## config.mk

```make
export PLATFORM = ihp-sg13g2
export DESIGN_NAME = stage_four
export DESIGN_NICKNAME = d
export VERILOG_FILES = /design/src/rtl/stage_four.sv
export SDC_FILE = /design/constraint.sdc
export NUM_CORES = 1
export LEC_CHECK = 0
export BUFFER_PORTS_ARGS = -buffer_cell sg13g2_buf_4
export CAP_MARGIN = 20
export CELL_PAD_IN_SITES_DETAIL_PLACEMENT = 1
export CELL_PAD_IN_SITES_GLOBAL_PLACEMENT = 1
export CORE_ASPECT_RATIO = 1.2
export CORE_MARGIN = 20
export CORE_UTILIZATION = 41
export CTS_CLUSTER_DIAMETER = 30
export DETAILED_ROUTE_END_ITERATION = 8
export PLACE_DENSITY = 0.82
export SYNTH_ARGS = -nofsm -noshare
export SYNTH_HDL_FRONTEND = slang
export SYNTH_SLANG_ARGS = --single-unit
export TNS_END_PERCENT = 20
```

## constraint.sdc

```tcl
create_clock -name clk -period 1.4 [get_ports clk]
set_clock_uncertainty 0.2 [all_clocks]
set_input_delay 0.28 -clock clk [delete_from_list [all_inputs] [get_ports clk]]
set_output_delay 0.28 -clock clk [all_outputs]
set_load 0.03 [all_outputs]
```

## src/rtl/stage_four.sv

```systemverilog
`default_nettype none
// ============================================================================
//  Module   : stage_four
//  Purpose  : Writeback stage. Latches memory-stage results into the MEM/WB
//             register and drives the register-file write port. A 32-bit
//             result with r0_en set needs two writes: the low word to rd and
//             the high word to R0. In the default build these take two cycles
//             (WR_LO then WR_HI), and upstream is stalled for the first one.
//             The stage also counts retired instructions.
//  Optional : `define WB_DUAL_PORT_EN adds a second write port
//             (rf_wr2_*). The R0 write then issues in the same cycle as the
//             rd write, and the stage never stalls.
//  Ports    : clk, rst (sync, active-high), halt_sys (freeze all state)
//             in_valid/instruction/data/r0_en/reg_wr - memory stage outputs
//             stall                 - upstream must hold this cycle
//             rf_wr_en/addr/data    - register-file write port
//             rf_wr2_en/addr/data   - second write port (optional build)
//             instruction_out       - instruction in writeback (0 if bubble)
//             retired               - retired-instruction counter (wraps)
//  Revision : 1.0 - initial release
// ============================================================================
module stage_four #(
  parameter int DATA_W  = 16,
  parameter int ADDR_W  = 4,
  parameter int RD_LSB  = 8,
  parameter int R0_ADDR = 0
) (
  input  logic                clk,
  input  logic                rst,
  input  logic                halt_sys,
  input  logic                in_valid,
  input  logic [15:0]         instruction,
  input  logic [2*DATA_W-1:0] data,
  input  logic                r0_en,
  input  logic                reg_wr,
  output logic                stall,
  output logic                rf_wr_en,
  output logic [ADDR_W-1:0]   rf_wr_addr,
  output logic [DATA_W-1:0]   rf_wr_data,
`ifdef WB_DUAL_PORT_EN
  output logic                rf_wr2_en,
  output logic [ADDR_W-1:0]   rf_wr2_addr,
  output logic [DATA_W-1:0]   rf_wr2_data,
`endif
  output logic [15:0]         instruction_out,
  output logic [15:0]         retired
);

  localparam logic [ADDR_W-1:0] C_R0 = ADDR_W'(R0_ADDR);

  typedef enum logic [1:0] {
    IDLE  = 2'd0,
    WR_LO = 2'd1,
    WR_HI = 2'd2
  } state_t;

  state_t                state_q,   state_d;
  logic                  valid_q,   valid_d;
  logic [15:0]           instr_q,   instr_d;
  logic [2*DATA_W-1:0]   data_q,    data_d;
  logic                  r0_en_q,   r0_en_d;
  logic                  reg_wr_q,  reg_wr_d;
  logic [15:0]           retired_q, retired_d;

  logic [ADDR_W-1:0]     w_rd;
  logic                  w_retire;
  logic                  w_capture;

  assign w_rd = instr_q[RD_LSB+ADDR_W-1:RD_LSB];

`ifdef WB_DUAL_PORT_EN
  assign stall = 1'b0;
`else
  // Stall only for the first half of a dual write. It is derived from frozen
  // state, so it holds its value while halt_sys is high.
  assign stall = (state_q == WR_LO) && r0_en_q;
`endif

  assign w_capture = !halt_sys && !stall;

  always_comb begin
    state_d   = state_q;
    valid_d   = valid_q;
    instr_d   = instr_q;
    data_d    = data_q;
    r0_en_d   = r0_en_q;
    reg_wr_d  = reg_wr_q;
    w_retire  = 1'b0;

    if (!halt_sys) begin
      case (state_q)
        WR_LO: begin
`ifdef WB_DUAL_PORT_EN
          w_retire = 1'b1;
`else
          if (r0_en_q) state_d = WR_HI;
          else         w_retire = 1'b1;
`endif
        end
        WR_HI:   w_retire = 1'b1;
        default: ;
      endcase
    end

    // A capture means the current instruction is finished, so the next state
    // follows whatever has just been latched.
    if (w_capture) begin
      valid_d  = in_valid;
      instr_d  = instruction;
      data_d   = data;
      r0_en_d  = r0_en;
      reg_wr_d = reg_wr;
      state_d  = in_valid ? WR_LO : IDLE;
    end

    retired_d = retired_q + 16'(w_retire);
  end

  always_ff @(posedge clk) begin
    if (rst) begin
      state_q   <= IDLE;
      valid_q   <= 1'b0;
      instr_q   <= '0;
      data_q    <= '0;
      r0_en_q   <= 1'b0;
      reg_wr_q  <= 1'b0;
      retired_q <= '0;
    end else begin
      state_q   <= state_d;
      valid_q   <= valid_d;
      instr_q   <= instr_d;
      data_q    <= data_d;
      r0_en_q   <= r0_en_d;
      reg_wr_q  <= reg_wr_d;
      retired_q <= retired_d;
    end
  end

  // Write port. Address and data are zeroed when idle so that nothing stale
  // from a latched bubble leaks onto the port.
  always_comb begin
    rf_wr_en   = 1'b0;
    rf_wr_addr = '0;
    rf_wr_data = '0;
    case (state_q)
      WR_LO: begin
`ifdef WB_DUAL_PORT_EN
        // rd == R0 with a high word pending: port 2 carries the final value.
        rf_wr_en = reg_wr_q && !(r0_en_q && (w_rd == C_R0));
`else
        rf_wr_en = reg_wr_q;
`endif
        rf_wr_addr = w_rd;
        rf_wr_data = data_q[DATA_W-1:0];
      end
      WR_HI: begin
        rf_wr_en   = 1'b1;
        rf_wr_addr = C_R0;
        rf_wr_data = data_q[2*DATA_W-1:DATA_W];
      end
      default: ;
    endcase
    if (halt_sys) rf_wr_en = 1'b0;
  end

`ifdef WB_DUAL_PORT_EN
  assign rf_wr2_en   = (state_q == WR_LO) && r0_en_q && !halt_sys;
  assign rf_wr2_addr = (state_q == WR_LO) ? C_R0 : '0;
  assign rf_wr2_data = (state_q == WR_LO) ? data_q[2*DATA_W-1:DATA_W] : '0;
`endif

  assign instruction_out = valid_q ? instr_q : 16'h0000;
  assign retired         = retired_q;

endmodule
`default_nettype wire
```

==> results, run 1 <==
- The run finished, with violations left.
- The checks that failed: fanout limit, setup timing.
- The pin count of the biggest net entering global routing is 17.
- The overall power after layout is 0.004759 W.
- The count of input and output buffers is 107.
- The final-report setup violation count is 65.
- The total routing resource utilization after global routing is 9.384%.
- The number of buffers and inverters on the critical path is 4.
- The width of the die is 152.9 µm.
- Setup repair after global routing could not meet its margin everywhere.
- The fraction of layout cells with a size suffix above 1 is 27.83%.
- Subtracting the final worst setup slack from the clock period gives 1.612 ns.
- The number of pins exceeding their max-slew limit in the final report was 0.
- The most frequent cell on the critical path is sg13g2_buf_8.
- The average cell area after synthesis is 15.81 µm².
- Detailed placement ended at an HPWL of 12550 µm.
- The detailed-route vias per instance is 5.308.
- The vertical extent of the die is 175.5 µm.
- The total stage count of the critical path is 6.
- The static power due to leakage is 304.7 nW.
- Synthesis handed over a netlist of 397 instances.
- The number of tapcells is 0.
- Measured in cells, the most critical reg-to-reg path has a length of 8.
- The sequential fraction of the synthesis area is 53.87%.
- In this run, distinct cell masters in the synthesized netlist total 27.
- The design area is 10370 µm².
- The number of max-fanout violations in the final report is 1.
- The largest single stage delay on the critical path is 0.19 ns.
- The buffer cell driving the clock tree root is sg13g2_buf_4.
- The latest clock arrival within the worst-skew pair is 0.34 ns.
- The placement-stage cell area is 8464 µm².
- The sink count of the clock tree is 69.
- For this run, design rule violations remaining after detail routing come to 0.
- The placer congestion estimate is 0.5320.
- The number of global-route vias before repair is 3828.
- For this run the aggregate overflow at the end of global routing stands at 0.
- In this run the standard cell core region covers 14860 µm².
- Of all cell types, the one taking the most synthesized area is sg13g2_dfrbpq_1.
- For this run, the number of Yosys warnings is 1.
- From synthesis to final layout, the design area changed by 65.16%.
- STA classifies the critical path endpoint as an output port.
- The clock passes through at most 2 buffers.
- The synthesized design devotes to its leading area cell type 53.87% of total area.
- The maximum fanout count along the critical path is 8.
- The first-pass GRT wire length is 28050 µm.
- The number of cells in the finished layout apart from fillers is 672.
- The H-tree generated during clock tree synthesis spans 4 levels.
- In the post-synthesis netlist, the biggest area contributors are sg13g2_dfrbpq_1, sg13g2_nand2_1, sg13g2_a21oi_1.
- The tool flagged a number of max-cap violations equal to 0.
- The critical path startpoint is state_q[0]$_SDFFE_PP0P_.
- In this run, synthesis produced a sequential element count of 69.
- TritonCTS built the clock tree.
- Data on the critical path is required at its endpoint by 0.92 ns.
- Among all stages on the critical path, the largest delay is contributed by sg13g2_dfrbpq_2.
- For this design the ratio of total power to cell area is 459.1 nW/µm².
- By count the netlist is led by sg13g2_nand2_1, sg13g2_dfrbpq_1, sg13g2_a21oi_1.
- In this run the count of I/O pins placed on the die edge is 108.
- In this run the cell area of the synthesized design comes to 6276 µm².
- The length of the first detailed-routing pass in iterations is 4.
- For this block, the via count after detailed routing is 3567.
- The critical path start-end classification is reg2out.
- The worst register-to-register path ends at retired[1]$_SDFF_PP0_.
- The leading register cell type out of synthesis is sg13g2_dfrbpq_1.
- 0 antenna diodes ended up in the layout.
- The average wire per standard cell is 27.02 µm.
- The worst register-to-register path begins at state_q[0]$_SDFFE_PP0P_.
- The headroom to the max-slew limit is 88.98%.
- The effective utilization at floorplan is 42.23%.
- The count of standard-cell rows is 35.
- Walking the worst path, the cells encountered are buf_2 > nor2b_2 > buf_8 > a22oi_1 > inv_1 > buf_8.
- The clock input transition at the sequential cells of the worst setup and hold paths is 0.03 ns.
- The routed design has 18160 µm of wire.
- After layout, the worst setup slack is -0.2123 ns.
- In the final design database the tool counted 717 nets.
- The timing-limited maximum frequency is 620.2 MHz.
- The setup slack of the most critical reg-to-reg path is -0.12 ns.
- The number of antenna violations at the first check in global routing is 0.
- The launch point of the worst hold path is halt_sys.
- The worst voltage drop across the vdd grid is 0.004846 V.
- In the post-synthesis netlist, the cell with the most instances is sg13g2_nand2_1.
- Dividing the final minimum period by the clock period gives 115.2%.
- The family with the most delay on the worst path is buffers and inverters.
- After the first detailed-routing iteration, the DRC count stood at 168.
- The count of antenna-violating nets left after detailed routing is 0.
- The path type of the worst min-delay path is in2reg.
- The final total negative setup slack is -5.529 ns.
- STA puts the critical path data arrival time at 1.13 ns.
- The die area is 26850 µm².
- Counting the buffers created by CTS gives 17.
- The capturing element of the worst setup path is rf_wr_data[6].
- The worst setup path is launched from a flop.
- The fraction of the core area covered by cells at the end of the flow is 69.76%.
- The count of endpoints failing hold in the final timing report came to 0.
- Including well taps, the total number of placed cells is 586.
- The actual slew at the worst max-slew pin is 0.2764 ns.
flip-flops by register name, summed over array words and instances, names as in the netlist:
name	flops
data_q	32
instr_q	16
retired	16
state_q	2
r0_en_q	1
reg_wr_q	1
valid_q	1
cell usage in the layout, fill, tap and decap left out, types with 9 or more instances in the layout:
| cell | instances |
|---|---|
| sg13g2_buf_1 | 19 |
| sg13g2_nor2b_1 | 9 |
| sg13g2_buf_8 | 61 |
| sg13g2_tiehi | 69 |
| sg13g2_and2_1 | 21 |
| sg13g2_nand2_1 | 105 |
| sg13g2_buf_4 | 81 |
| sg13g2_a21oi_1 | 54 |
| sg13g2_dlygate4sd3_1 | 52 |
| sg13g2_mux2_1 | 11 |
| sg13g2_a22oi_1 | 17 |
| sg13g2_nor3_2 | 9 |
| sg13g2_inv_1 | 30 |
| sg13g2_dfrbpq_1 | 66 |
| sg13g2_buf_2 | 14 |
| sg13g2_nor2_1 | 15 |
worst reg2reg max path: cells and delay by family (launching register included):
| family | cells | stage delay (ns) |
|---|---|---|
| AOI/OAI and AO/OA | 2 | 0.18 |
| and+or+nand+nor | 2 | 0.33 |
| DFF | 1 | 0.19 |
| buffers and inverters | 4 | 0.48 |
worst min-delay path by stage:
stage,endpoint,cells after the start
4_1_cts,state_q[1]$_SDFFE_PP0P_,4
3_5_place_dp,data_q[15]$_SDFFE_PP0P_,2
2_1_floorplan,instr_q[12]$_SDFFE_PP0P_,2
6_report,state_q[1]$_SDFFE_PP0P_,4
3_3_place_gp,instr_q[1]$_SDFFE_PP0P_,2
5_1_grt,state_q[1]$_SDFFE_PP0P_,4
stage by stage:
stage | hold slack, ns | worst slack (ns)
detailed placement | 0.09297 | 0.003338
finish | 0.04166 | -0.2123
global route | 0.03111 | -0.2832
CTS | 0.01779 | -0.1982
global placement | 0.08622 | 0.04314
floorplan | 0.07642 | 0.1172
layer usage:
layer / track usage, % / part of all wire (%) / wire length, µm
Metal2: 27.19 / 61 / 11090
Metal3: 12.14 / 37 / 6685
Metal4: 0.1536 / 2.1 / 377
Metal5: 0 / 0 / 0
final cells by class:
type / count / area, µm²
clock inverter: 11 / 59.88
inverter: 23 / 132.5
timing repair buffer: 210 / 3337
sequential: 69 / 3386
fill: 940 / 4494
tie: 69 / 500.8
clock buffer: 17 / 391.9
multi-input combinational: 273 / 2558
cell families (layout without fill, tap and decap cells):
kind of cell    count (synthesis)  in the layout  share of synthesized area (%)
flops                          69             69                          53.87
other cells                     1             69                         0.1157
compound gates                 82             82                          12.48
buf+inv                        54            261                          6.361
xor+xnor                        1              1                         0.2313
mux                            11             11                          3.180
simple gates                  179            179                          23.77
report_power, final:
part / switching, W / total (W) / internal, W
Sequential: 0.0000342 / 0.00280 / 0.00276
Clock: 0.000586 / 0.00147 / 0.000885
Combinational: 0.000219 / 0.000491 / 0.000272
Total: 0.000840 / 0.00476 / 0.00392
repair_timing:
action / in CTS / in global routing
pin swaps: 22 / 6
setup endpoints to repair: 36 / 100
hold buffers: 52 / 0
endpoints found under the hold margin: 53 / 0
setup buffers: 5 / 1
resized for setup: 72 / 18
Note: power is estimated with default switching activity, not from simulation.
==> run 2, diff against run 1 <==
CORE_UTILIZATION = 42   (was 41)
CTS_BUF_LIST = sg13g2_buf_2   (was unset)
GPL_TIMING_DRIVEN = 0   (was unset)
PLACE_DENSITY = 0.84   (was 0.82)
SLEW_MARGIN = 20   (was unset)
==> run 2 against run 1 <==
Compared with the run above:
- the flow still finishes with violations (fanout limit, setup timing)
- sequential share of layout area is 0.91 points lower
- fmax is 5.8% lower
- die area is 1.8% lower
- largest power group unchanged
==> results, run 2 (same netlist as run 1, synthesis figures left out) <==
- The critical path buffer and inverter count is 6 (+2).
- The average wire per standard cell is 36.43 µm (+35%).
- The remaining routing DRC violations came to 0 (unchanged).
- The count of endpoints failing hold in the final timing report is 0 (unchanged).
- The placer congestion estimate came to 0.5424 (+2.0%).
- The final worst-path cycle share is 122.3% (+7.2 points).
- In this run the critical register-to-register path is launched from state_q[1]$_SDFFE_PP0P_.
- The sink count of the clock tree is 69 (unchanged).
- STA classifies the critical path endpoint as an output port.
- The HPWL after detailed placement is 12630 µm (+0.68%).
- The actual slew at the worst max-slew pin was 0.3042 ns (+0.02783 ns).
- The final-stage net count is 732 (+2.1%).
- The number of flip-flops in the largest register was 32 (unchanged).
- The Metal3 demand-to-capacity share in global routing was 13.38% (+1.2 points).
- The count of input and output buffers was 105 (-1.9%).
- The min-delay analysis places its worst path in the category in2reg.
- The maximum buffer depth of the clock tree came to 2 (unchanged).
- The number of max-fanout violations in the final report came to 1 (unchanged).
- The overall power after layout is 0.004191 W (-12%).
- The number of pins exceeding their max-slew limit in the final report was 0 (unchanged).
- The total inserted antenna cells is 0 (unchanged).
- The count of fill cells added during filler insertion was 856 (-8.9%).
- The worst flop-to-flop path endpoint is retired[13]$_SDFF_PP0_.
- The flip-flop and latch area is 3386 µm² (unchanged).
- The library cell used most frequently in the layout, excluding fill and tap cells, is sg13g2_nand2_1.
- The count of H-tree levels built during CTS was 4 (unchanged).
- The count of standard-cell rows came to 34 (-2.9%).
- The buffer cell driving the clock tree root is sg13g2_buf_2.
- Among the stages of the critical path, the cell type that occurs most often is sg13g2_buf_8.
- The die area is 26360 µm² (-1.8%).
- The total area of multi-input combinational cells is 2625 µm² (+2.6%).
- The timing-limited maximum frequency is 584.0 MHz (-5.8%).
- The setup slack of the most critical reg-to-reg path was -0.25 ns (-0.13 ns).
- The latest clock arrival within the worst-skew pair came to 0.35 ns (about the same).
- The pin count of the biggest net entering global routing is 17 (unchanged).
- The final critical path time including I/O delays and setup is 1.712 ns (+0.1001 ns).
- The TritonCTS clock tree is done.
- The number of global-route vias before repair came to 3929 (+2.6%).
- For hold timing, the worst endpoint is r0_en_q$_SDFFE_PP0P_.
- The core area is 14310 µm² (-3.7%).
- On the critical path, the stage with the largest delay is an instance of sg13g2_dfrbpq_2.
- The library cells used most frequently in the layout, excluding fill and tap cells, are sg13g2_nand2_1, sg13g2_buf_4, sg13g2_tiehi.
- The length in cells of the worst reg-to-reg path was 10 (+2).
- The global route total overflow was 0 (unchanged).
- The register with the most flip-flops in the final layout is data_q.
- The vertical extent of the die is 173.9 µm (-0.92%).
- The static power due to leakage is 258.6 nW (-15%).
- The total routed wirelength is 25030 µm (+38%).
- The required arrival time at the worst endpoint came to 0.92 ns (about the same).
- The slack of the critical path is -0.3124 ns (-0.1001 ns).
- The number of DRC violations after detailed-routing iteration 0 was 300 (+79%).
- The critical path is of the reg2out type.
- The total power divided by cell area is 393.0 nW/µm² (-14%).
- The final reports fail on fanout limit, setup timing.
- The maximum fanout count along the critical path is 8 (unchanged).
- The CTS buffer count was 17 (unchanged).
- Setup repair after global routing could not meet its margin everywhere.
- The startpoint identified for the worst hold timing path is halt_sys.
- The relative area change from synthesis to final layout is 69.90%.
- The data arrival time of the critical path is 1.23 ns (+0.10 ns).
- In this run the most used layer during global routing was Metal2.
- The clock input transition at the sequential cells of the worst setup and hold paths is 0.08 ns (+0.05 ns).
- The design area is 10660 µm² (+2.9%).
- The headroom to the max-slew limit is 87.87% (-1.1 points).
- The routing usage on Metal4 was 0.5017% (+0.35 points).
- The count of antenna-violating nets left after detailed routing came to 0 (unchanged).
- The Metal2 capacity usage during global routing is 32.25% (+5.1 points).
- The count of vias placed by the detailed router was 4218 (+18%).
- The worst voltage drop across the vdd grid is 0.008526 V (+76%).
- The worst setup path is launched from a flop.
- The width of the die was 151.6 µm (-0.88%).
- The effective utilization at floorplan came to 43.85% (+1.6 points).
- The first-pass GRT wire length is 31510 µm (+12%).
- The family with the most delay on the worst path is buffers and inverters.
- The instance count along the most critical hold path is 3 (-1).
- The flow ran to the end, but the final reports show violations.
- The final-report setup violation count was 93 (+43%).
- The total I/O pin count was 108 (unchanged).
- The fraction of layout cells with a size suffix above 1 is 31.00% (+3.2 points).
- The number of antenna violations at the first check in global routing is 0 (unchanged).
- The detailed-route vias per instance is 6.140 (+16%).
- The length of the first detailed-routing pass in iterations was 4 (unchanged).
- The signal on the critical path passes through buf_1 > nor2b_2 > buf_8 > buf_8 > buf_16 > a22oi_1 > inv_2 > buf_8.
- The stage delay of the slowest cell on the critical path is 0.22 ns (+0.03 ns).
- The placement-stage cell area came to 8482 µm² (+0.21%).
- The total routing resource utilization after global routing came to 10.91% (+1.5 points).
- The number of tapcells was 0 (unchanged).
- The number of maximum-capacitance constraint violations was 0 (unchanged).
==> run 2: cell count changes in the layout (fill, tap and decap cells not counted), sizes merged <==
cell	before	now
buf	175	190
==> run 2: tightest hold or removal path, delay by kind of cell <==
kind	cells	cell delay (ns)
AO/OA/AOI/OAI	2	0.18
buffers and inverters	1	0.11
==> run 2: how the worst max path moves through the flow <==
stage	depth (start not counted)	end	slack, ns	from
final	8	rf_wr_data[1]	-0.31	state_q[1]$_SDFFE_PP0P_
after detailed placement	8	rf_wr_data[12]	-0.30	state_q[1]$_SDFFE_PP0P_
after global routing	8	rf_wr_data[1]	-0.42	state_q[1]$_SDFFE_PP0P_
after floorplan	5	rf_wr_en	0.12	state_q[1]$_SDFFE_PP0P_
after global placement	6	rf_wr_data[12]	-0.04	state_q[0]$_SDFFE_PP0P_
after CTS	7	rf_wr_data[7]	-0.26	state_q[1]$_SDFFE_PP0P_
==> run 2: per-layer routing <==
metal | wire length, µm | share of wire (%)
Metal5 | 28 | 0.11
Metal3 | 8484 | 34
Metal2 | 14710 | 59
Metal4 | 1799 | 7.2
==> run 2: repair_timing <==
| action | 4_1_cts | 5_1_grt |
|---|---|---|
| gates resized for setup | 99 | 50 |
| endpoints found under the hold margin | 53 | 0 |
| hold buffers | 52 | 0 |
| gates cloned | 0 | 0 |
| pin swaps | 14 | 22 |
| setup buffers | 6 | 7 |
| setup endpoints to repair | 87 | 97 |
==> run 2: power by group <==
group	internal [W]	total [W]	switching [W]
registers	0.00273	0.00277	0.0000432
logic	0.000308	0.000574	0.000266
clock network	0.000261	0.000842	0.000581
total	0.00330	0.00419	0.000890
==> run 2: area by class of cell <==
cell class / count / share of cell area, %
Inverter: 23 / 1.293
Tie cell: 69 / 4.696
Clock inverter: 11 / 0.5615
Multi-Input combinational cell: 273 / 24.62
Timing Repair Buffer: 196 / 32.01
Sequential cell: 69 / 31.75
Clock buffer: 17 / 1.446
Buffer: 29 / 3.624
==> run 2: stage by stage <==
stage | cells | setup WS [ns] | setup TNS, ns | util (%) | hold WS, ns
5_1_grt | 687 | -0.4189 | -19.87 | 74.51 | 0.007847
6_report | 687 | -0.3124 | -12.27 | 74.51 | 0.06344
2_1_floorplan | 465 | 0.1172 | 0 | - | 0.07642
3_3_place_gp | 570 | -0.03781 | -0.2131 | 57.95 | 0.08534
3_5_place_dp | 596 | -0.2956 | -7.449 | 59.27 | 0.08962
4_1_cts | 680 | -0.2558 | -5.187 | 71.96 | 0.02653
==> run 3, diff against run 2 <==
BUFFER_PORTS_ARGS = unset   (was -buffer_cell sg13g2_buf_4)
CORE_UTILIZATION = 45   (was 42)
DONT_BUFFER_PORTS = 1   (was unset)
PLACE_DENSITY = 0.77   (was 0.84)
==> run 3 against run 2 <==
Compared with the run above:
- the run still ends with fanout limit, setup timing unresolved
- clock power down 12%
- worst hold slack better by 0.023 ns
- sequential cell count unchanged
- die area down 5.0%
- register-to-register slack better by 0.15 ns
- wire length down 31%
- utilization down 9.2 points
==> results, run 3 (same netlist as run 1, synthesis figures left out) <==
- The required arrival time at the worst endpoint was 0.92 ns (about the same).
- The total power divided by cell area is 448.9 nW/µm² (+14%).
- The startpoint type of the worst setup path is a flop.
- The sink count of the clock tree is 69 (unchanged).
- The critical path startpoint is state_q[0]$_SDFFE_PP0P_.
- The worst flop-to-flop path startpoint is state_q[0]$_SDFFE_PP0P_.
- The slack of the critical path is -0.2130 ns (+0.09940 ns).
- The fraction of the core area covered by cells at the end of the flow is 65.27% (-9.2 points).
- The global route total overflow is 0 (unchanged).
- The overall power after layout is 0.003930 W (-6.2%).
- The final-report setup violation count is 57 (-39%).
- The latest clock arrival within the worst-skew pair is 0.33 ns (-0.02 ns).
- Grouping stages by cell kind, the critical path spends the most delay in buffers and inverters.
- The headroom to the max-slew limit is 90.16% (+2.3 points).
- The number of global-route vias before repair came to 3317 (-16%).
- The count of standard-cell rows is 33 (-2.9%).
- Setup repair after global routing could not meet its margin everywhere.
- The timing-limited maximum frequency is 620.0 MHz (+6.2%).
- Leaving out fill and tap cells, the most frequent cell in the layout is sg13g2_nand2_1.
- The final worst-path cycle share came to 115.2% (-7.1 points).
- The number of antenna violations at the first check in global routing was 0 (unchanged).
- STA classifies the critical path endpoint as an output port.
- The critical path goes through nor2b_2 > buf_8 > buf_16 > buf_1 > a22oi_1 > inv_2.
- The wire length on Metal3 is 6620 µm (-22%).
- The actual slew at the worst max-slew pin is 0.2466 ns (-0.05756 ns).
- The run finished, with violations left.
- The effective utilization at floorplan was 46.79% (+2.9 points).
- The maximum fanout count along the critical path is 3 (-5).
- The static power due to leakage was 298.0 nW (+15%).
- The cell sitting at the root of the clock tree is a sg13g2_buf_2.
- The fraction of layout cells with a size suffix above 1 is 21.01% (-10 points).
- The count of H-tree levels built during CTS is 4 (unchanged).
- The maximum buffer depth of the clock tree is 2 (unchanged).
- The remaining routing DRC violations was 0 (unchanged).
- The Metal2 wire length is 10250 µm (-30%).
- The final total negative setup slack is -4.398 ns (+7.875 ns).
- The setup slack of the most critical reg-to-reg path came to -0.10 ns (+0.15 ns).
- In the layout the commonest cells are sg13g2_nand2_1, sg13g2_tiehi, sg13g2_dfrbpq_1.
- The die area came to 25030 µm² (-5.0%).
- The length in cells of the worst reg-to-reg path is 8 (-2).
- The relative area change from synthesis to final layout is 39.49%.
- The final critical path time including I/O delays and setup is 1.613 ns (-0.09940 ns).
- The register bank with the most flops is data_q.
- The HPWL after detailed placement was 12220 µm (-3.2%).
- The total routed wirelength is 17300 µm (-31%).
- The total routing resource utilization after global routing is 9.468% (-1.4 points).
- The number of DRC violations after detailed-routing iteration 0 is 173 (-42%).
- The placement-stage cell area is 6958 µm² (-18%).
- The instance count along the most critical hold path is 3 (unchanged).
- The count of endpoints failing hold in the final timing report is 0 (unchanged).
- The count of vias placed by the detailed router came to 3223 (-24%).
- The launch point of the worst hold path is halt_sys.
- The average wire per standard cell came to 30.04 µm (-18%).
- The number of max-fanout violations in the final report is 1 (unchanged).
- The critical path start-end classification is reg2out.
- The total I/O pin count is 108 (unchanged).
- The vertical extent of the die was 169.4 µm (-2.6%).
- The slowest stage of the critical path is the sg13g2_dfrbpq_2 cell.
- The number of flip-flops in the largest register is 32 (unchanged).
- The worst voltage drop across the vdd grid is 0.006287 V (-26%).
- The design area is 8754 µm² (-18%).
- The clock input transition at the sequential cells of the worst setup and hold paths is 0.06 ns (-0.02 ns).
- The critical path buffer and inverter count was 4 (-2).
- The number of pins exceeding their max-slew limit in the final report came to 0 (unchanged).
- The stage delay of the slowest cell on the critical path came to 0.22 ns (about the same).
- The detailed-route vias per instance came to 5.595 (-8.9%).
- The data arrival time of the critical path is 1.13 ns (-0.10 ns).
- The final reports fail on fanout limit, setup timing.
- The worst flop-to-flop path endpoint is retired[13]$_SDFF_PP0_.
- The final-stage net count was 621 (-15%).
- The path type of the worst min-delay path is in2reg.
- The number of maximum-capacitance constraint violations is 0 (unchanged).
- The number of tapcells came to 0 (unchanged).
- The placer congestion estimate is 0.5224 (-3.7%).
- The number of cells in the finished layout apart from fillers is 576 (-16%).
- The first-pass GRT wire length is 25460 µm (-19%).
- The Metal4 wire length was 392 µm (-78%).
- After detailed routing, no signal wire sits above Metal5.
- The count of input and output buffers is 0 (-100%).
- The CTS buffer count is 17 (unchanged).
- The count of antenna-violating nets left after detailed routing is 0 (unchanged).
- The width of the die came to 147.8 µm (-2.5%).
- The path with the worst hold slack has its endpoint at r0_en_q$_SDFFE_PP0P_.
- TritonCTS built the clock tree.
- The pin count of the biggest net entering global routing was 17 (unchanged).
- The cell count after placement was 491 (-18%).
- The length of the first detailed-routing pass in iterations is 4 (unchanged).
- The core area is 13410 µm² (-6.3%).
- The total inserted antenna cells is 0 (unchanged).
[run 3: changes by cell type in the layout (fill, tap and decap cells not counted), moves of 7 or more]
cell,change
sg13g2_and2_2,+10
sg13g2_dfrbpq_1,-7
sg13g2_buf_8,-37
sg13g2_buf_2,-9
sg13g2_buf_4,-63
sg13g2_and2_1,-10
sg13g2_a21oi_2,-8
sg13g2_inv_2,+9
sg13g2_inv_1,-9
sg13g2_dfrbpq_2,+7
sg13g2_a21oi_1,+8
[run 3: where the power goes]
part	internal, W	switching, W
registers	0.00274	0.0000349
logic	0.000205	0.000206
clock network	0.000260	0.000483
[run 3: final cells by class]
type	count	area, µm²
clock buffers	17	154.2
multi-input cells	273	2600
tie cells	69	500.8
inverters	23	154.2
plain buffers	29	401.0
clock inverters	11	59.88
repair buffers	85	1486
fillers	856	4658
flip-flops and latches	69	3398
[run 3: tightest hold or removal path, delay by kind of cell]
family	cells	cell delay, ns
buffers and inverters	1	0.11
AO/OA/AOI/OAI	2	0.17
[run 3: worst max path at each step]
| stage | depth (start not counted) | slack [ns] | endpoint |
|---|---|---|---|
| after floorplan | 5 | 0.12 | rf_wr_en |
| after global placement | 5 | -0.06 | rf_wr_en |
| after detailed placement | 7 | -0.34 | rf_wr_data[11] |
| after CTS | 6 | -0.20 | rf_wr_data[2] |
| after global routing | 6 | -0.33 | rf_wr_data[0] |
| final | 6 | -0.21 | rf_wr_data[0] |
[run 3: repair_timing]
item                                    4_1_cts  5_1_grt
endpoints found under the setup margin       81       89
setup buffers                                 5        1
gates cloned                                  0        0
hold buffers                                 52        1
pin swaps                                    14       10
hold endpoints to repair                     52        1
gates resized for setup                     101       28
[run 3: stage by stage]
stage	hold slack (ns)	setup slack (ns)
after detailed placement	0.09158	-0.3438
after CTS	0.008297	-0.1977
final	0.08643	-0.2130
after floorplan	0.07642	0.1172
after global placement	0.08546	-0.05915
after global routing	0.06883	-0.3346
[run 3: routing by layer]
metal / up-vias / global-route usage (%)
Metal2: 1523 / 27.45
Metal5: - / 0
Metal1: 1637 / -
Metal4: 4 / 0
Metal3: 59 / 12.35
